[src/rtl/memset_engine_if.sv]
// -----------------------------------------------------------------------------
// memset_engine_if
//   Bundles the job handshake (start/params/busy/finish/results) and the
//   single-port RAM port of memset_engine.
//
//   modport slave  : the engine side (takes job requests, drives the RAM port)
//   modport master : the requester / memory side (issues jobs, returns read data)
//
//   Signals:
//     start, m, c, n, incr          job request and parameters
//     busy, finish, return_val      job status and result
//     error, error_count            read-back verification result
//     memory_controller_address     RAM address
//     memory_controller_write_enable RAM write strobe
//     memory_controller_in          RAM write data
//     memory_controller_out         RAM read data (one cycle after address)
// -----------------------------------------------------------------------------
interface memset_engine_if #(
    parameter int ADDR_WIDTH = 5,
    parameter int DATA_WIDTH = 8,
    parameter int LEN_WIDTH  = ADDR_WIDTH + 1
);
    logic                  start;
    logic [ADDR_WIDTH-1:0] m;
    logic [DATA_WIDTH-1:0] c;
    logic [LEN_WIDTH-1:0]  n;
    logic                  incr;
    logic                  busy;
    logic                  finish;
    logic [ADDR_WIDTH-1:0] return_val;
    logic                  error;
    logic [LEN_WIDTH-1:0]  error_count;
    logic [ADDR_WIDTH-1:0] memory_controller_address;
    logic                  memory_controller_write_enable;
    logic [DATA_WIDTH-1:0] memory_controller_in;
    logic [DATA_WIDTH-1:0] memory_controller_out;

    modport slave (
        input  start, m, c, n, incr, memory_controller_out,
        output busy, finish, return_val, error, error_count,
        output memory_controller_address, memory_controller_write_enable,
        output memory_controller_in
    );

    modport master (
        output start, m, c, n, incr, memory_controller_out,
        input  busy, finish, return_val, error, error_count,
        input  memory_controller_address, memory_controller_write_enable,
        input  memory_controller_in
    );
endinterface

[src/rtl/memset_engine.sv]
// -----------------------------------------------------------------------------
// memset_engine
//   Fills a contiguous (wrapping) region of a single-port RAM with either a
//   constant word or an incrementing pattern, one access per cycle, and
//   reports completion with a one-cycle finish pulse.
//
//   Optional feature macro: MEMSET_ENGINE_VERIFY_EN
//     defined     : after the fill, the region is read back and compared;
//                   error / error_count report the number of mismatches.
//     not defined : fill goes straight to completion; error and error_count
//                   are tied to zero and the RAM read data is ignored.
//
//   Ports:
//     clk    single clock, all state on the rising edge
//     reset  asynchronous, active-low; clears all state immediately
//     bus    memset_engine_if.slave: job handshake + RAM port
//
//   All RAM-port outputs and status outputs are registered. busy rises on the
//   accept edge and falls after the finish cycle, so a held start sees at
//   least one cycle with busy low before the next job is accepted.
// -----------------------------------------------------------------------------
module memset_engine #(
    parameter int ADDR_WIDTH = 5,
    parameter int DATA_WIDTH = 8,
    parameter int LEN_WIDTH  = ADDR_WIDTH + 1
) (
    input  logic            clk,
    input  logic            reset,
    memset_engine_if.slave  bus
);
    localparam int DEPTH = 2 ** ADDR_WIDTH;

    typedef enum logic [2:0] {
        IDLE   = 3'd0,
        FILL   = 3'd1,
        VERIFY = 3'd2,
        DRAIN  = 3'd3,
        DONE   = 3'd4
    } state_t;

    // Requested lengths beyond the RAM size clamp to one full pass, so no
    // address is written twice.
    function automatic logic [LEN_WIDTH-1:0] sat_len(input logic [LEN_WIDTH-1:0] req);
        if (LEN_WIDTH > ADDR_WIDTH && req > LEN_WIDTH'(DEPTH)) begin
            return LEN_WIDTH'(DEPTH);
        end
        return req;
    endfunction

    function automatic logic [ADDR_WIDTH-1:0] addr_at(input logic [ADDR_WIDTH-1:0] base,
                                                      input logic [LEN_WIDTH-1:0]  i);
        // Truncation to ADDR_WIDTH gives the modulo-DEPTH wrap.
        return base + ADDR_WIDTH'(i);
    endfunction

    function automatic logic [DATA_WIDTH-1:0] word_at(input logic [DATA_WIDTH-1:0] base,
                                                      input logic                  inc,
                                                      input logic [LEN_WIDTH-1:0]  i);
        return inc ? base + DATA_WIDTH'(i) : base;
    endfunction

    state_t                state_q, state_d;
    logic [LEN_WIDTH-1:0]  idx_q, idx_d;     // index of the next word to issue
    logic [LEN_WIDTH-1:0]  len_q, len_d;
    logic [ADDR_WIDTH-1:0] m_q, m_d;
    logic [DATA_WIDTH-1:0] c_q, c_d;
    logic                  incr_q, incr_d;
    logic [ADDR_WIDTH-1:0] addr_q, addr_d;
    logic                  we_q, we_d;
    logic [DATA_WIDTH-1:0] din_q, din_d;
    logic                  busy_q, busy_d;
    logic                  finish_q, finish_d;
    logic [ADDR_WIDTH-1:0] ret_q, ret_d;

`ifdef MEMSET_ENGINE_VERIFY_EN
    // rd_*: a read is on the RAM port this cycle with its expected word.
    // chk_*: that read's data is on memory_controller_out this cycle.
    logic                  rd_vld_q, rd_vld_d;
    logic [DATA_WIDTH-1:0] rd_exp_q, rd_exp_d;
    logic                  chk_vld_q, chk_vld_d;
    logic [DATA_WIDTH-1:0] chk_exp_q, chk_exp_d;
    logic                  err_q, err_d;
    logic [LEN_WIDTH-1:0]  err_cnt_q, err_cnt_d;
`else
    logic [DATA_WIDTH-1:0] unused_mc_out;
    assign unused_mc_out = bus.memory_controller_out;
`endif

    always_comb begin
        state_d  = state_q;
        idx_d    = idx_q;
        len_d    = len_q;
        m_d      = m_q;
        c_d      = c_q;
        incr_d   = incr_q;
        addr_d   = addr_q;
        we_d     = 1'b0;
        din_d    = din_q;
        busy_d   = busy_q;
        finish_d = 1'b0;
        ret_d    = ret_q;
`ifdef MEMSET_ENGINE_VERIFY_EN
        rd_vld_d  = 1'b0;
        rd_exp_d  = rd_exp_q;
        chk_vld_d = rd_vld_q;
        chk_exp_d = rd_exp_q;
        err_d     = err_q;
        err_cnt_d = err_cnt_q;
        if (chk_vld_q && (bus.memory_controller_out != chk_exp_q)) begin
            err_cnt_d = err_cnt_q + LEN_WIDTH'(1);
        end
`endif

        // busy covers the finish cycle, then drops for at least one cycle.
        if (finish_q) begin
            busy_d = 1'b0;
        end

        case (state_q)
            IDLE: begin
                if (bus.start && !busy_q) begin
                    m_d    = bus.m;
                    c_d    = bus.c;
                    incr_d = bus.incr;
                    len_d  = sat_len(bus.n);
                    busy_d = 1'b1;
`ifdef MEMSET_ENGINE_VERIFY_EN
                    err_d     = 1'b0;
                    err_cnt_d = '0;
`endif
                    if (bus.n == '0) begin
                        state_d = DONE;
                    end else begin
                        // Word 0 goes out on the accept edge itself.
                        state_d = FILL;
                        addr_d  = bus.m;
                        din_d   = bus.c;
                        we_d    = 1'b1;
                        idx_d   = LEN_WIDTH'(1);
                    end
                end
            end

            FILL: begin
                if (idx_q < len_q) begin
                    addr_d = addr_at(m_q, idx_q);
                    din_d  = word_at(c_q, incr_q, idx_q);
                    we_d   = 1'b1;
                    idx_d  = idx_q + LEN_WIDTH'(1);
                end else begin
`ifdef MEMSET_ENGINE_VERIFY_EN
                    state_d  = VERIFY;
                    addr_d   = m_q;
                    rd_vld_d = 1'b1;
                    rd_exp_d = c_q;
                    idx_d    = LEN_WIDTH'(1);
`else
                    state_d = DONE;
`endif
                end
            end

`ifdef MEMSET_ENGINE_VERIFY_EN
            VERIFY: begin
                if (idx_q < len_q) begin
                    addr_d   = addr_at(m_q, idx_q);
                    rd_vld_d = 1'b1;
                    rd_exp_d = word_at(c_q, incr_q, idx_q);
                    idx_d    = idx_q + LEN_WIDTH'(1);
                end else begin
                    state_d = DRAIN;
                end
            end

            DRAIN: begin
                state_d = DONE;
            end
`endif

            DONE: begin
                state_d  = IDLE;
                finish_d = 1'b1;
                ret_d    = m_q;
`ifdef MEMSET_ENGINE_VERIFY_EN
                err_d    = (err_cnt_q != '0);
`endif
            end

            default: begin
                state_d = IDLE;
            end
        endcase
    end

    always_ff @(posedge clk or negedge reset) begin
        if (!reset) begin
            state_q  <= IDLE;
            idx_q    <= '0;
            len_q    <= '0;
            m_q      <= '0;
            c_q      <= '0;
            incr_q   <= 1'b0;
            addr_q   <= '0;
            we_q     <= 1'b0;
            din_q    <= '0;
            busy_q   <= 1'b0;
            finish_q <= 1'b0;
            ret_q    <= '0;
        end else begin
            state_q  <= state_d;
            idx_q    <= idx_d;
            len_q    <= len_d;
            m_q      <= m_d;
            c_q      <= c_d;
            incr_q   <= incr_d;
            addr_q   <= addr_d;
            we_q     <= we_d;
            din_q    <= din_d;
            busy_q   <= busy_d;
            finish_q <= finish_d;
            ret_q    <= ret_d;
        end
    end

`ifdef MEMSET_ENGINE_VERIFY_EN
    always_ff @(posedge clk or negedge reset) begin
        if (!reset) begin
            rd_vld_q  <= 1'b0;
            rd_exp_q  <= '0;
            chk_vld_q <= 1'b0;
            chk_exp_q <= '0;
            err_q     <= 1'b0;
            err_cnt_q <= '0;
        end else begin
            rd_vld_q  <= rd_vld_d;
            rd_exp_q  <= rd_exp_d;
            chk_vld_q <= chk_vld_d;
            chk_exp_q <= chk_exp_d;
            err_q     <= err_d;
            err_cnt_q <= err_cnt_d;
        end
    end

    assign bus.error       = err_q;
    assign bus.error_count = err_cnt_q;
`else
    assign bus.error       = 1'b0;
    assign bus.error_count = '0;
`endif

    assign bus.busy                           = busy_q;
    assign bus.finish                         = finish_q;
    assign bus.return_val                     = ret_q;
    assign bus.memory_controller_address      = addr_q;
    assign bus.memory_controller_write_enable = we_q;
    assign bus.memory_controller_in           = din_q;

endmodule

[src/flat_wrapper.sv]
// flat-port wrapper written by rule: the top's interface ports become plain ports
module memset_engine_flat 
#(
    parameter int ADDR_WIDTH = 5,
    parameter int DATA_WIDTH = 8,
    parameter int LEN_WIDTH  = ADDR_WIDTH + 1
)
  (clk, reset, bus_start, bus_m, bus_c, bus_n, bus_incr, bus_memory_controller_out, bus_busy, bus_finish, bus_return_val, bus_error, bus_error_count, bus_memory_controller_address, bus_memory_controller_write_enable, bus_memory_controller_in);
  memset_engine_if #(.ADDR_WIDTH(ADDR_WIDTH), .DATA_WIDTH(DATA_WIDTH), .LEN_WIDTH(LEN_WIDTH)) bus_i ();
  input  logic clk;
  input  logic reset;
  input wire logic [$bits(bus_i.start)-1:0] bus_start;
  input wire logic [$bits(bus_i.m)-1:0] bus_m;
  input wire logic [$bits(bus_i.c)-1:0] bus_c;
  input wire logic [$bits(bus_i.n)-1:0] bus_n;
  input wire logic [$bits(bus_i.incr)-1:0] bus_incr;
  input wire logic [$bits(bus_i.memory_controller_out)-1:0] bus_memory_controller_out;
  output wire logic [$bits(bus_i.busy)-1:0] bus_busy;
  output wire logic [$bits(bus_i.finish)-1:0] bus_finish;
  output wire logic [$bits(bus_i.return_val)-1:0] bus_return_val;
  output wire logic [$bits(bus_i.error)-1:0] bus_error;
  output wire logic [$bits(bus_i.error_count)-1:0] bus_error_count;
  output wire logic [$bits(bus_i.memory_controller_address)-1:0] bus_memory_controller_address;
  output wire logic [$bits(bus_i.memory_controller_write_enable)-1:0] bus_memory_controller_write_enable;
  output wire logic [$bits(bus_i.memory_controller_in)-1:0] bus_memory_controller_in;
  assign bus_i.start = bus_start;
  assign bus_i.m = bus_m;
  assign bus_i.c = bus_c;
  assign bus_i.n = bus_n;
  assign bus_i.incr = bus_incr;
  assign bus_i.memory_controller_out = bus_memory_controller_out;
  assign bus_busy = bus_i.busy;
  assign bus_finish = bus_i.finish;
  assign bus_return_val = bus_i.return_val;
  assign bus_error = bus_i.error;
  assign bus_error_count = bus_i.error_count;
  assign bus_memory_controller_address = bus_i.memory_controller_address;
  assign bus_memory_controller_write_enable = bus_i.memory_controller_write_enable;
  assign bus_memory_controller_in = bus_i.memory_controller_in;
  memset_engine #(.ADDR_WIDTH(ADDR_WIDTH), .DATA_WIDTH(DATA_WIDTH), .LEN_WIDTH(LEN_WIDTH)) u_core (.clk(clk), .reset(reset), .bus(bus_i));
endmodule
[config.mk]
export PLATFORM = asap7
export DESIGN_NAME = memset_engine_flat
export DESIGN_NICKNAME = d
export VERILOG_FILES = /design/src/rtl/memset_engine_if.sv /design/src/rtl/memset_engine.sv /design/src/flat_wrapper.sv
export SDC_FILE = /design/constraint.sdc
export NUM_CORES = 1
export LEC_CHECK = 0
export BUFFER_PORTS_ARGS = -buffer_cell BUFx3_ASAP7_75t_R
export CORE_ASPECT_RATIO = 1.1
export CORE_UTILIZATION = 57
export CORNER = TC
export CTS_BUF_LIST = BUFx16f_ASAP7_75t_R
export DETAILED_ROUTE_END_ITERATION = 10
export GPL_TIMING_DRIVEN = 0
export HOLD_SLACK_MARGIN = 12.0
export PLACE_DENSITY = 0.82
export SLEW_MARGIN = 20
export SYNTH_ARGS = -nofsm -noshare
export SYNTH_HDL_FRONTEND = slang
export SYNTH_SLANG_ARGS = --single-unit
[constraint.sdc]
# times in ps, capacitances in fF
create_clock -name clk -period 710 [get_ports clk]
set_input_delay 71 -clock clk [delete_from_list [all_inputs] [get_ports clk]]
set_output_delay 71 -clock clk [all_outputs]
set_load 1 [all_outputs]
=== After elaboration in Yosys (flattened, before gate mapping) ===
Index checks and enable logic that the tools add are counted.

* Register bits after elaboration: 50
* Input bits: 31
* Output and inout bits: 28

* Add/subtract/negate cells: 3
* $lt $le $gt $ge: 2
* Equality and inequality tests: 6
* Muxes and demuxes: 30
* Reductions and logical operators: 8

{| class="wikitable"
|+ Operators by type and width
! kind !! count
|-
| 2-to-1 mux 8 bit || 4
|-
| 2-to-1 mux 6 bit || 5
|-
| case mux 8 bit (2 select lines) || 1
|-
| 2-to-1 mux 5 bit || 3
|-
| case mux 6 bit (2 select lines) || 1
|-
| 2-to-1 mux 1 bit || 10
|-
| case mux 5 bit (2 select lines) || 1
|-
| 2-to-1 mux 3 bit || 3
|-
| adder 8 x 6 -> 8 bit || 1
|-
| adder 6 x 1 -> 6 bit, second input constant || 1
|-
| > comparator 6 bit, second input constant || 1
|-
| zero test 6 bit || 1
|-
| < comparator 6 bit || 1
|-
| case mux 3 bit (2 select lines) || 1
|-
| adder 5 bit || 1
|-
| inequality test 2 x 1 -> 1 bit, second input constant || 2
|-
| inequality test 2 bit, second input constant || 2
|-
| AND reduction 2 bit || 2
|-
| AND reduction 4 bit || 1
|-
| equality test 3 x 1 -> 1 bit, second input constant || 1
|-
| equality test 3 bit, second input constant || 1
|-
| zero test 3 bit || 1
|-
| case mux 1 bit (2 select lines) || 1
|-
| nonzero test 2 bit || 1
|-
| other kinds (2) || 2
|}

=== Depth between registers and ports, before layout ===
Gate-level depths: netlist of run 1.

* Word-level depth: 5
* Gate-level depth with buffers: 10

=== Least setup slack after synthesis of run 1 ===
Ideal clock, no wire load.

* Path kind: register -> register
* Start: register u_core.idx_q[1]
* End: register u_core.din_q[4], in the netlist u_core.bus.memory_controller_in[4]
* Library setup time: 8.5 ps
* Arrival: 323.6 ps
* Required time: 701.5 ps
* Slack: 377.8 ps
* Cell stages (with the launch flop): 10
* Path buffers: 0
* Clock period less this slack: 332.2 ps
* Cells stage by stage: DFFASRHQNx1 INVx3 FAx1 MAJx2 AO21x1 OA21x2 XNOR2x2 AND2x2 XNOR2x2 AO222x2

* Word-level cells in the longest chain between the ends: 4
* Elaborated cells on any way between the ends: 7

{| class="wikitable"
|+ Ends and longest elaborated chain
! element !! RTL line !! text
|-
| from (decl) || memset_engine.sv:63 || <nowiki>logic [LEN_WIDTH-1:0] idx_q, idx_d;</nowiki>
|-
| from (signal assigned) || memset_engine.sv:211 || <nowiki>idx_q <= idx_d;</nowiki>
|-
| adder 8 x 6 -> 8 bit || memset_engine.sv:59 || <nowiki>return inc ? base + DATA_WIDTH'(i) : base;</nowiki>
|-
| 2-to-1 mux 8 bit || memset_engine.sv:59 ||
|-
| 2-to-1 mux 8 bit || memset_engine.sv:145 || <nowiki>if (idx_q < len_q) begin</nowiki>
|-
| case mux 8 bit (2 select lines) || memset_engine.sv:119 || <nowiki>case (state_q)</nowiki>
|-
| to (signal assigned) || memset_engine.sv:218 || <nowiki>din_q <= din_d;</nowiki>
|-
| to (decl) || memset_engine.sv:70 || <nowiki>logic [DATA_WIDTH-1:0] din_q, din_d;</nowiki>
|}

Parallel ways exist; a longest one is shown, timed or not. The select of a mux whose other input is x is not followed.
A chain may end at the register's enable or synchronous reset.

=== Worst setup path after layout of run 1 ===
Ends and elaborated chain as after synthesis.

==> load_flow_metrics.sql, run 1 <==
INSERT INTO impl_metrics (metric_group, metric, value, unit) VALUES
('yosys', 'netlist.top_cell.by_area', 'DFFASRHQNx1_ASAP7_75t_R', ''),
('floorplanning', 'initial_core_util', '0.592', ''),
('clock_tree', 'post_cts_hold_buffer_count', '0', ''),
('power', 'total_power', '0.517', 'mW'),
('clock_tree', 'ctsResizeCount', '0', ''),
('detailed_routing', 'violation_count_after_the_first_detailed_route_iteration', '89', ''),
('detailed_routing', 'route.antenna.remaining_nets', '0', ''),
('sta', 'fin_crit_sh', '0.493', ''),
('sta', 'final.min_clock_period', '350', 'ps'),
('setup_path', 'cp_slowest_cell', 'DFFASRHQNx1_ASAP7_75t_R', ''),
('yosys', 'synth_commonest_cells', 'DFFASRHQNx1_ASAP7_75t_R (49), INVx1_ASAP7_75t_R (43), AO21x1_ASAP7_75t_R (19), NOR2x1_ASAP7_75t_R (18)', ''),
('setup_path', 'cp_max_fo', '5', ''),
('yosys', 'synthDistinctLibCells', '38', ''),
('layout', 'antenna_diode_count', '0', ''),
('setup_path', 'cp.buffers_inverters', '1', ''),
('power', 'p_sw', '0.189', 'mW'),
('power', 'max-vdd-ir-drop', '2.58', 'mV'),
('job', 'cap_violations', '0', ''),
('yosys', 'synth_top_cells_by_area', 'DFFASRHQNx1_ASAP7_75t_R (45%), INVx1_ASAP7_75t_R (4.6%), XNOR2x2_ASAP7_75t_R (4.3%)', ''),
('clock_tree', 'post-cts-setup-buffers', '0', ''),
('yosys', 'synth_area', '40.9', 'sq um'),
('power', 'clockPowerShare', '0.156', ''),
('sta', 'achievable-frequency', '2.85', 'GHz'),
('min_path', 'hold_path.class', 'in2async', ''),
('clock_tree', 'clock_latency', '42', 'ps'),
('sta', 'hold_viol', '0', ''),
('detailed_routing', 'via_count', '2883', ''),
('sta', 'maxSlewHeadroom', '0.491', ''),
('setup_path', 'start_kind', 'flop', ''),
('global_route', 'grt.busiest_layer', 'M2', ''),
('power', 'internal_power', '0.328', 'mW'),
('power', 'power.share.switching', '0.365', ''),
('clock_tree', 'cts_bufs_inserted', '5', ''),
('floorplanning', 'die_w', '10.1', 'um'),
('global_route', 'grt_usage', '0.0902', ''),
('power', 'power_leakage', '36.3', 'nW'),
('yosys', 'synth-main-ff-cell', 'DFFASRHQNx1_ASAP7_75t_R', ''),
('power', 'power_density', '10200', 'mW/mm^2'),
('global_route', 'grt_pass1_wl', '1260', 'um'),
('detailed_routing', 'drt-wirelength-per-cell', '1.73', 'um'),
('clock_tree', 'cts_max_level', '2', ''),
('setup_path', 'cp.required', '744', 'ps'),
('setup_path', 'timing.critical_path.slowest_cell_delay', '80', 'ps'),
('power', 'combinationalPowerShare', '0.529', ''),
('floorplanning', 'pin_count', '59', ''),
('layout', 'layout.filler_cells', '394', ''),
('place', 'hpwl_after_dpl', '581', 'um'),
('yosys', 'synth_top_area_share', '0.455', ''),
('setup_path', 'cp_top_family', 'compound AO/OA/AOI/OAI gates', ''),
('setup_path', 'ff2ff_path_depth', '9', ''),
('sta', 'skew', '3.77', 'ps'),
('floorplanning', 'core', '69.1', 'sq um'),
('clock_tree', 'cts_tree', 'done', ''),
('yosys', 'share_of_flip_flops_with_an_asynchronous_set_or_reset', '1.00', ''),
('setup_path', 'cell_by_cell_listing_of_the_critical_path', 'INVx3 > FAx1 > MAJx2 > AO21x1 > OA21x2 > XNOR2x2 > AND2x2 > XNOR2x2 > AO222x2', ''),
('setup_path', 'cp_num_cells', '9', ''),
('sta', 'finalSetupTns', '0', 'ps'),
('setup_path', 'worstSetupEndpointType', 'flop', ''),
('detailed_routing', 'drt-pass1-iter-count', '4', ''),
('sta', 'grt_setup_unrepaired', 'false', ''),
('place', 'final_replace_weighted_congestion', '0.543', ''),
('yosys', 'sequential_element_share_of_the_synthesized_area', '0.455', ''),
('run_status', 'run_status', 'complete, no violations', ''),
('yosys', 'postSynthAreaPerCell', '0.144', 'sq um'),
('layout', 'area_delta_synth_final', '23.9', '%'),
('clock_tree', 'cts-root-to-sink-buffers', '2', ''),
('layout', 'ratio_of_cells_with_drive_above_1_in_the_final_layout', '0.327', ''),
('yosys', 'synthCells', '283', ''),
('yosys', 'ys_warns', '1', ''),
('global_route', 'globalRoutem2Util', '0.196', ''),
('layout', 'final_cells', '452', '');
[through the flow]
step | hold slack, ps | area [sq um] | utilization | worst slack [ps]
after floorplan | 49.8 | 43.2 | - | 378
after global placement | 56.6 | 48.8 | 0.707 | 367
after detailed placement | 58.6 | 48.8 | 0.707 | 364
after CTS | 51.5 | 50.6 | 0.733 | 361
after global routing | 48.9 | 50.6 | 0.733 | 354
final | 46.1 | 50.6 | 0.733 | 360
[power groups by stage]
stage / logic [mW] / registers [mW] / clock network [mW]
after floorplan: 0.220 / 0.160 / 0
after global placement: 0.270 / 0.163 / 0
after detailed placement: 0.273 / 0.164 / 0
after CTS: 0.274 / 0.163 / 0.0814
after global routing: 0.287 / 0.165 / 0.0839
final: 0.273 / 0.162 / 0.0809
[registers in the layout (all words and copies together) (netlist names), 2 cells and up]
signal and flops:
u_core.c_q 8, u_core.state_q 2, u_core.bus.return_val 5, u_core.len_q 6, u_core.bus.memory_controller_address 5, u_core.m_q 5
u_core.bus.memory_controller_in 8, u_core.idx_q 6
[final timing paths]
kind	from	endpoint	slack, ps
worst max-delay path	u_core.idx_q[1]	u_core.bus.memory_controller_in[4]	360
worst min-delay path	reset	u_core.bus.memory_controller_write_enable	46
worst max register to register	u_core.idx_q[1]	u_core.bus.memory_controller_in[4]	360
worst min register to register	u_core.len_q[3]	u_core.len_q[3]	58
max in group asynchronous	reset	u_core.c_q[3]	618
min in group clk	bus_m[0]	u_core.m_q[0]	51
[cell families (layout without fill, tap and decap cells)]
kind of cell | Yosys count | count (layout) | share of synthesized area
other cells | 2 | 56 | 0.00214
compound gates | 68 | 68 | 0.194
flops | 49 | 49 | 0.455
buf+inv | 70 | 121 | 0.108
simple gates | 75 | 75 | 0.164
fa+ha+maj | 7 | 7 | 0.0296
xor+xnor | 12 | 12 | 0.0471
[per-layer routing]
metal / wire [um] / vias to the layer above
M4: 94 / 39
M1: - / 1072
M7: 0 / -
M3: 400 / 214
M2: 255 / 1558
M6: 0 / 0
M5: 32 / 0
[cells in the final DEF (no fill, tap or decap), drive strengths merged, types with 2 or more instances in the layout]
master and n:
TIEHI 49, AOI211 3, OR4 3, AOI21 4
OR3 17, OA211 4, OR2 5, TIELO 7
AND3 12, AO21 19, NOR2 18, AND2 6
NAND2 13, AO222 3, AO221 4, AO32 4
MAJ 3, BUF 72, OA22 3, AO22 2
INV 49, OA222 2, DFFASRHQN 49, FA 4
OAI21 9, OA21 11, XNOR2 11
[layout make-up]
class / instances / area (sq um) / area share
Tap cell: 64 / 1.87 / 0.0369
Inverter: 46 / 2.16 / 0.0426
Multi-Input combinational cell: 162 / 17.8 / 0.351
Tie cell: 56 / 2.45 / 0.0484
Buffer: 24 / 2.27 / 0.0449
Sequential cell: 49 / 18.6 / 0.367
Clock inverter: 3 / 0.175 / 0.00346
Clock buffer: 5 / 1.60 / 0.0317
Timing Repair Buffer: 43 / 3.76 / 0.0743
(Power assumes the default switching activity.)
==> run 2: changes to the inputs <==
Settings changed: CORE_UTILIZATION 57 to 51, PLACE_DENSITY 0.82 to 0.78.
Clock period 710 ps to 281 ps, I/O delays scaled along.
==> run 2 against run 1 <==
Net effect:
- the run now ends with setup timing unresolved
- critical path depth increased by 1
- sequential share of layout area shrank 2.9 points
- clock power increased to 2.6 times the previous value
- cell area increased by 8.5%
- core utilization decreased by 2.8 points
- setup slack worse by 410 ps
- maximum frequency up 5.5%
- power rose to 2.9 times the previous value
- hold slack lost 36 ps
- final cell count increased by 7.5%
- critical path type unchanged
- critical endpoint unchanged
==> load_flow_metrics.sql, run 2 (synthesis results as in run 1) <==
INSERT INTO impl_metrics (metric_group, metric, value, unit) VALUES
('detailed_routing', 'maxUsedRoutingLayer', 'M5', ''),
('floorplanning', 'core', '77.8', 'sq um'),
('sta', 'final.min_clock_period', '332', 'ps'),
('floorplanning', 'initial_core_util', '0.525', ''),
('sta', 'finalSetupViolations', '22', ''),
('detailed_routing', 'drt-pass1-iter-count', '4', ''),
('detailed_routing', 'routed-wl-m3', '450', 'um'),
('setup_path', 'ff2ff_path_depth', '10', ''),
('layout', 'antenna_diode_count', '0', ''),
('layout', 'final_cells', '486', ''),
('power', 'power_density', '26800', 'mW/mm^2'),
('clock_tree', 'cts_tree', 'done', ''),
('detailed_routing', 'route.layer.m2.wl', '284', 'um'),
('setup_path', 'worst-r2r-setup-slack', '-51', 'ps'),
('sta', 'skew', '3.38', 'ps'),
('setup_path', 'cp.required', '315', 'ps'),
('detailed_routing', 'drt-wirelength-per-cell', '1.79', 'um'),
('sta', 'hold_viol', '0', ''),
('setup_path', 'critical_path_arrival', '366', 'ps'),
('clock_tree', 'cts_bufs_inserted', '5', ''),
('layout', 'ratio_of_cells_with_drive_above_1_in_the_final_layout', '0.397', ''),
('layout', 'most-common-layout-cells', 'BUFx3_ASAP7_75t_R (57), DFFASRHQNx1_ASAP7_75t_R (49), TIEHIx1_ASAP7_75t_R (49), INVx1_ASAP7_75t_R (39), BUFx2_ASAP7_75t_R (22)', ''),
('min_path', 'hold_path.class', 'in2async', ''),
('detailed_routing', 'violation_count_after_the_first_detailed_route_iteration', '114', ''),
('place', 'dp_cells', '448', ''),
('place', 'placement.io_buffers', '43', ''),
('setup_path', 'cp_max_fo', '7', ''),
('clock_tree', 'cts_max_level', '2', ''),
('clock_tree', 'path_clk_slew', '12', 'ps'),
('floorplanning', 'std_cell_rows', '34', ''),
('detailed_routing', 'via_count', '3018', ''),
('setup_path', 'reg2reg_to', 'u_core.bus.memory_controller_in[4]', ''),
('job', 'cap_violations', '0', ''),
('floorplanning', 'die_area', '120', 'sq um'),
('layout', 'layout.filler_cells', '379', ''),
('setup_path', 'start_kind', 'flop', ''),
('place', 'final_replace_weighted_congestion', '0.546', ''),
('detailed_routing', 'drc_errors', '0', ''),
('power', 'power_leakage', '43.3', 'nW'),
('run_status', 'failed_checks', 'setup timing', ''),
('detailed_routing', 'route.detailed.vias_per_inst', '6.21', ''),
('clock_tree', 'clock_latency', '41', 'ps'),
('sta', 'grt_setup_unrepaired', 'true', ''),
('floorplanning', 'die_w', '10.5', 'um'),
('detailed_routing', 'totalWireLength', '869', 'um'),
('clock_tree', 'clock-sinks', '49', ''),
('setup_path', 'type_of_the_worst_setup_path', 'reg2reg', ''),
('sta', 'achievable-frequency', '3.01', 'GHz'),
('layout', 'area_delta_synth_final', '34.4', '%'),
('global_route', 'grt_usage', '0.0918', ''),
('floorplanning', 'die_height', '11.4', 'um'),
('global_route', 'grt_start_max_net_pins', '50', ''),
('sta', 'maxSlewHeadroom', '0.535', ''),
('clock_tree', 'buffer_cell_driving_the_clock_tree_root', 'BUFx16f_ASAP7_75t_R', ''),
('run_status', 'run_status', 'finished, violations left', ''),
('sta', 'final-max-slew-violation-count', '0', ''),
('global_route', 'grt_pass1_vias', '2836', ''),
('sta', 'final_critical_path_setup_slack', '-50.9', 'ps'),
('layout', 'seq_area', '18.6', 'sq um'),
('detailed_routing', 'route.antenna.remaining_nets', '0', ''),
('detailed_routing', 'm4_wirelength', '107', 'um'),
('setup_path', 'worstSetupEndpointType', 'flop', ''),
('place', 'placed_cell_area', '49.4', 'sq um'),
('layout', 'layout.cells.most_common', 'BUFx3_ASAP7_75t_R', ''),
('layout', 'layout.cell_area.non_filler', '54.9', 'sq um'),
('place', 'hpwl_after_dpl', '602', 'um'),
('global_route', 'grt.overflow.total', '0', ''),
('setup_path', 'regToRegStartpoint', 'u_core.idx_q[0]', ''),
('floorplanning', 'pin_count', '59', ''),
('global_route', 'grt_pass1_wl', '1360', 'um'),
('layout', 'nNetsFinal', '452', ''),
('layout', 'multi_input_area', '18.1', 'sq um'),
('sta', 'tightestPinTransition', '149', 'ps'),
('power', 'max-vdd-ir-drop', '7.27', 'mV'),
('sta', 'fin_crit_sh', '1.18', ''),
('clock_tree', 'cts-root-to-sink-buffers', '2', '');
-- run 2: per-layer routing --
metal / GRT usage / vias up
M1: - / 1132
M3: 0.197 / 228
M6: 0 / 0
M2: 0.192 / 1625
M7: 0 / -
M5: 0.0228 / 0
M4: 0.0339 / 33
-- run 2: area by class of cell --
| cell class | instances | share of cell area |
|---|---|---|
| Buffer | 24 | 0.0502 |
| Clock buffer | 5 | 0.0292 |
| Clock inverter | 3 | 0.00398 |
| Inverter | 46 | 0.0422 |
| Multi-Input combinational cell | 162 | 0.329 |
| Sequential cell | 49 | 0.338 |
| Tap cell | 68 | 0.0361 |
| Tie cell | 56 | 0.0446 |
| Timing Repair Buffer | 73 | 0.127 |
-- run 2: how the worst max path moves through the flow --
stage / from / end
finish: u_core.idx_q[0] / u_core.bus.memory_controller_in[4]
global route: u_core.idx_q[0] / u_core.bus.memory_controller_in[4]
floorplan: u_core.idx_q[1] / u_core.bus.memory_controller_in[4]
global placement: u_core.idx_q[1] / u_core.bus.memory_controller_in[4]
detailed placement: u_core.idx_q[1] / u_core.bus.memory_controller_in[4]
CTS: u_core.idx_q[0] / u_core.bus.memory_controller_in[4]
-- run 2: per-stage QoR --
step	utilization	hold WS [ps]	setup WS [ps]	setup TNS (ps)	power (mW)
detailed placement	0.634	52.6	-65.7	-976	1.13
CTS	0.697	12.9	-49.6	-650	1.45
floorplan	-	6.94	-46.4	-407	0.981
global route	0.706	12.5	-58.6	-933	1.52
finish	0.706	10.1	-50.9	-780	1.47
global placement	0.634	52.5	-61.2	-868	1.11
-- run 2: power by group --
group	total, mW	switching, mW	internal (mW)
registers	0.405	0.0622	0.343
clock network	0.209	0.0819	0.127
logic	0.859	0.382	0.477
total	1.47	0.526	0.947
-- run 2: critical path, cell delays in order, from the launching register on --
cell,delay (ps)
DFFASRHQNx1_ASAP7_75t_R,59
BUFx6f_ASAP7_75t_R,27
NOR2x2_ASAP7_75t_R,12
FAx1_ASAP7_75t_R,25
MAJx2_ASAP7_75t_R,34
AO21x1_ASAP7_75t_R,25
OA21x2_ASAP7_75t_R,19
XNOR2x2_ASAP7_75t_R,28
AND2x2_ASAP7_75t_R,20
XNOR2x2_ASAP7_75t_R,34
AO222x2_ASAP7_75t_R,40
-- run 2: repair_timing --
action | in CTS | in global routing
gates cloned | 1 | 0
hold buffers | 9 | 0
pin swaps | 8 | 4
endpoints found under the hold margin | 9 | 0
setup buffers | 16 | 7
endpoints found under the setup margin | 33 | 32
gates resized for setup | 23 | 10
==> run 3: changes to the inputs <==
Settings changed: RECOVER_POWER set to 25.
==> run 3 against run 2 <==
Net effect:
- the run still ends with setup timing unresolved
- clock skew unchanged
- core utilization hardly changed
- combinational power hardly changed
- maximum frequency is the same
- highest routed layer unchanged
==> load_flow_metrics.sql, run 3 (synthesis results as in run 1) <==
INSERT INTO impl_metrics (metric_group, metric, value, unit) VALUES
('run_status', 'run_status', 'finished, violations left', ''),
('run_status', 'failed_checks', 'setup timing', ''),
('detailed_routing', 'drt-wirelength-per-cell', '1.79', 'um'),
('power', 'clockPowerShare', '0.142', ''),
('setup_path', 'cp_max_fo', '7', ''),
('global_route', 'grt.overflow.total', '0', ''),
('sta', 'hold_viol', '0', ''),
('layout', 'ratio_of_cells_with_drive_above_1_in_the_final_layout', '0.397', ''),
('clock_tree', 'cts_bufs_inserted', '5', ''),
('floorplanning', 'die_area', '120', 'sq um'),
('job', 'cap_violations', '0', ''),
('layout', 'layout.cells.most_common', 'BUFx3_ASAP7_75t_R', ''),
('setup_path', 'start_kind', 'flop', ''),
('power', 'internal_power', '0.947', 'mW'),
('floorplanning', 'std_cell_rows', '34', ''),
('global_route', 'grt_pass1_wl', '1360', 'um'),
('power', 'p_sw', '0.526', 'mW'),
('setup_path', 'type_of_the_worst_setup_path', 'reg2reg', ''),
('place', 'final_replace_weighted_congestion', '0.546', ''),
('power', 'total_power', '1.47', 'mW'),
('clock_tree', 'path_clk_slew', '12', 'ps'),
('floorplanning', 'core', '77.8', 'sq um'),
('power', 'combinationalPowerShare', '0.583', ''),
('detailed_routing', 'totalWireLength', '869', 'um'),
('sta', 'grt_setup_unrepaired', 'true', ''),
('sta', 'final_critical_path_setup_slack', '-50.9', 'ps'),
('setup_path', 'cp.required', '315', 'ps'),
('layout', 'most-common-layout-cells', 'BUFx3_ASAP7_75t_R (56), DFFASRHQNx1_ASAP7_75t_R (49), TIEHIx1_ASAP7_75t_R (49), INVx1_ASAP7_75t_R (39), BUFx2_ASAP7_75t_R (23)', ''),
('layout', 'antenna_diode_count', '0', ''),
('floorplanning', 'die_height', '11.4', 'um'),
('floorplanning', 'pin_count', '59', ''),
('place', 'hpwl_after_dpl', '602', 'um'),
('clock_tree', 'clock_latency', '41', 'ps'),
('sta', 'tightestPinTransition', '213', 'ps'),
('layout', 'area_delta_synth_final', '34.4', '%'),
('setup_path', 'critical_path_arrival', '366', 'ps'),
('sta', 'skew', '3.38', 'ps'),
('power', 'seq_power_share', '0.275', ''),
('detailed_routing', 'drt-pass1-iter-count', '4', ''),
('power', 'power_leakage', '43.3', 'nW'),
('clock_tree', 'cts_tree', 'done', ''),
('global_route', 'grt_usage', '0.0918', ''),
('power', 'max-vdd-ir-drop', '7.27', 'mV'),
('layout', 'nNetsFinal', '452', ''),
('detailed_routing', 'via_count', '3018', ''),
('clock_tree', 'cts_max_level', '2', ''),
('clock_tree', 'cts-root-to-sink-buffers', '2', ''),
('detailed_routing', 'route.antenna.remaining_nets', '0', ''),
('layout', 'layout.filler_cells', '379', ''),
('global_route', 'grt_pass1_vias', '2836', ''),
('setup_path', 'setup.worst_path.start', 'u_core.idx_q[0]', ''),
('detailed_routing', 'drc_errors', '0', ''),
('power', 'power_density', '26800', 'mW/mm^2'),
('sta', 'final-max-slew-violation-count', '0', ''),
('global_route', 'grt_start_max_net_pins', '50', ''),
('sta', 'finalSetupViolations', '22', ''),
('sta', 'maxSlewHeadroom', '0.333', ''),
('min_path', 'hold_path.class', 'in2reg', ''),
('clock_tree', 'buffer_cell_driving_the_clock_tree_root', 'BUFx16f_ASAP7_75t_R', ''),
('power', 'power.share.switching', '0.357', ''),
('floorplanning', 'die_w', '10.5', 'um'),
('min_path', 'hold_start', 'bus_n[5]', ''),
('sta', 'achievable-frequency', '3.01', 'GHz'),
('clock_tree', 'clock-sinks', '49', ''),
('setup_path', 'worstSetupEndpointType', 'flop', ''),
('layout', 'final_core_utilization', '0.705', ''),
('detailed_routing', 'route.detailed.vias_per_inst', '6.21', ''),
('setup_path', 'regToRegStartpoint', 'u_core.idx_q[0]', ''),
('sta', 'fin_crit_sh', '1.18', ''),
('floorplanning', 'initial_core_util', '0.525', ''),
('detailed_routing', 'violation_count_after_the_first_detailed_route_iteration', '114', ''),
('sta', 'final.min_clock_period', '332', 'ps'),
('place', 'placement.io_buffers', '43', '');
## run 3: cell types whose count changed in the layout (fill, tap and decap cells not counted)
cell,change
BUFx3_ASAP7_75t_R,-1
BUFx2_ASAP7_75t_R,+1
## run 3: power groups by stage
stage / combinational (mW) / clock [mW] / sequential (mW)
final: 0.859 / 0.209 / 0.405
after global routing: 0.891 / 0.217 / 0.410
after CTS: 0.834 / 0.210 / 0.405
after detailed placement: 0.709 / 0 / 0.416
after global placement: 0.701 / 0 / 0.413
after floorplan: 0.576 / 0 / 0.406
## run 3: area by class of cell
| class | instances | area, sq um | share of cell area |
|---|---|---|---|
| multi-input cells | 162 | 18.1 | 0.329 |
| repair buffers | 73 | 6.94 | 0.126 |
| well taps | 68 | 1.98 | 0.0361 |
| inverters | 46 | 2.32 | 0.0422 |
| tie cells | 56 | 2.45 | 0.0446 |
| clock inverters | 3 | 0.219 | 0.00398 |
| plain buffers | 24 | 2.76 | 0.0502 |
| flip-flops and latches | 49 | 18.6 | 0.338 |
| clock buffers | 5 | 1.60 | 0.0292 |
## run 3: final timing paths
path                                                       to  slack [ps]  depth (start not counted)
hold / removal                                u_core.len_q[4]          15                          3
hold reg to reg                               u_core.len_q[0]          56                          1
min in group asynchronous                     u_core.len_q[1]          30                          1
setup reg to reg           u_core.bus.memory_controller_in[4]         -51                         10
max in group asynchronous                       u_core.c_q[5]         210                          1
setup / recovery           u_core.bus.memory_controller_in[4]         -51                         10
## run 3: what timing repair did
action | in CTS | in global routing
setup endpoints to repair | 33 | 32
gates cloned | 1 | 0
hold buffers | 9 | 0
setup buffers | 16 | 7
hold endpoints to repair | 9 | 0
gates resized for setup | 23 | 10
pin swaps | 8 | 4
## run 3: through the flow
step                hold slack (ps)  std cells  setup TNS, ps  worst slack [ps]  cell area (sq um)
floorplan                      6.94        337           -407             -46.4               43.6
global placement               52.5        448           -868             -61.2               49.4
detailed placement             52.6        448           -976             -65.7               49.4
CTS                            12.9        482           -650             -49.6               54.3
global route                   15.6        486           -933             -58.6               54.9
finish                         14.7        486           -780             -50.9               54.9
## run 3: metal layers
layer / wire, um / track usage / up-vias
M1: - / - / 1132
M3: 450 / 0.197 / 228
M6: 0 / 0 / 0
M4: 107 / 0.0339 / 33
M7: 0 / 0 / -
M5: 26 / 0.0228 / 0
M2: 284 / 0.192 / 1625
## run 3: critical path, cell delays in order, from the launching register on
cell                     delay, ps
DFFASRHQNx1_ASAP7_75t_R         59
BUFx6f_ASAP7_75t_R              27
NOR2x2_ASAP7_75t_R              12
FAx1_ASAP7_75t_R                25
MAJx2_ASAP7_75t_R               34
AO21x1_ASAP7_75t_R              25
OA21x2_ASAP7_75t_R              19
XNOR2x2_ASAP7_75t_R             28
AND2x2_ASAP7_75t_R              20
XNOR2x2_ASAP7_75t_R             34
AO222x2_ASAP7_75t_R             40
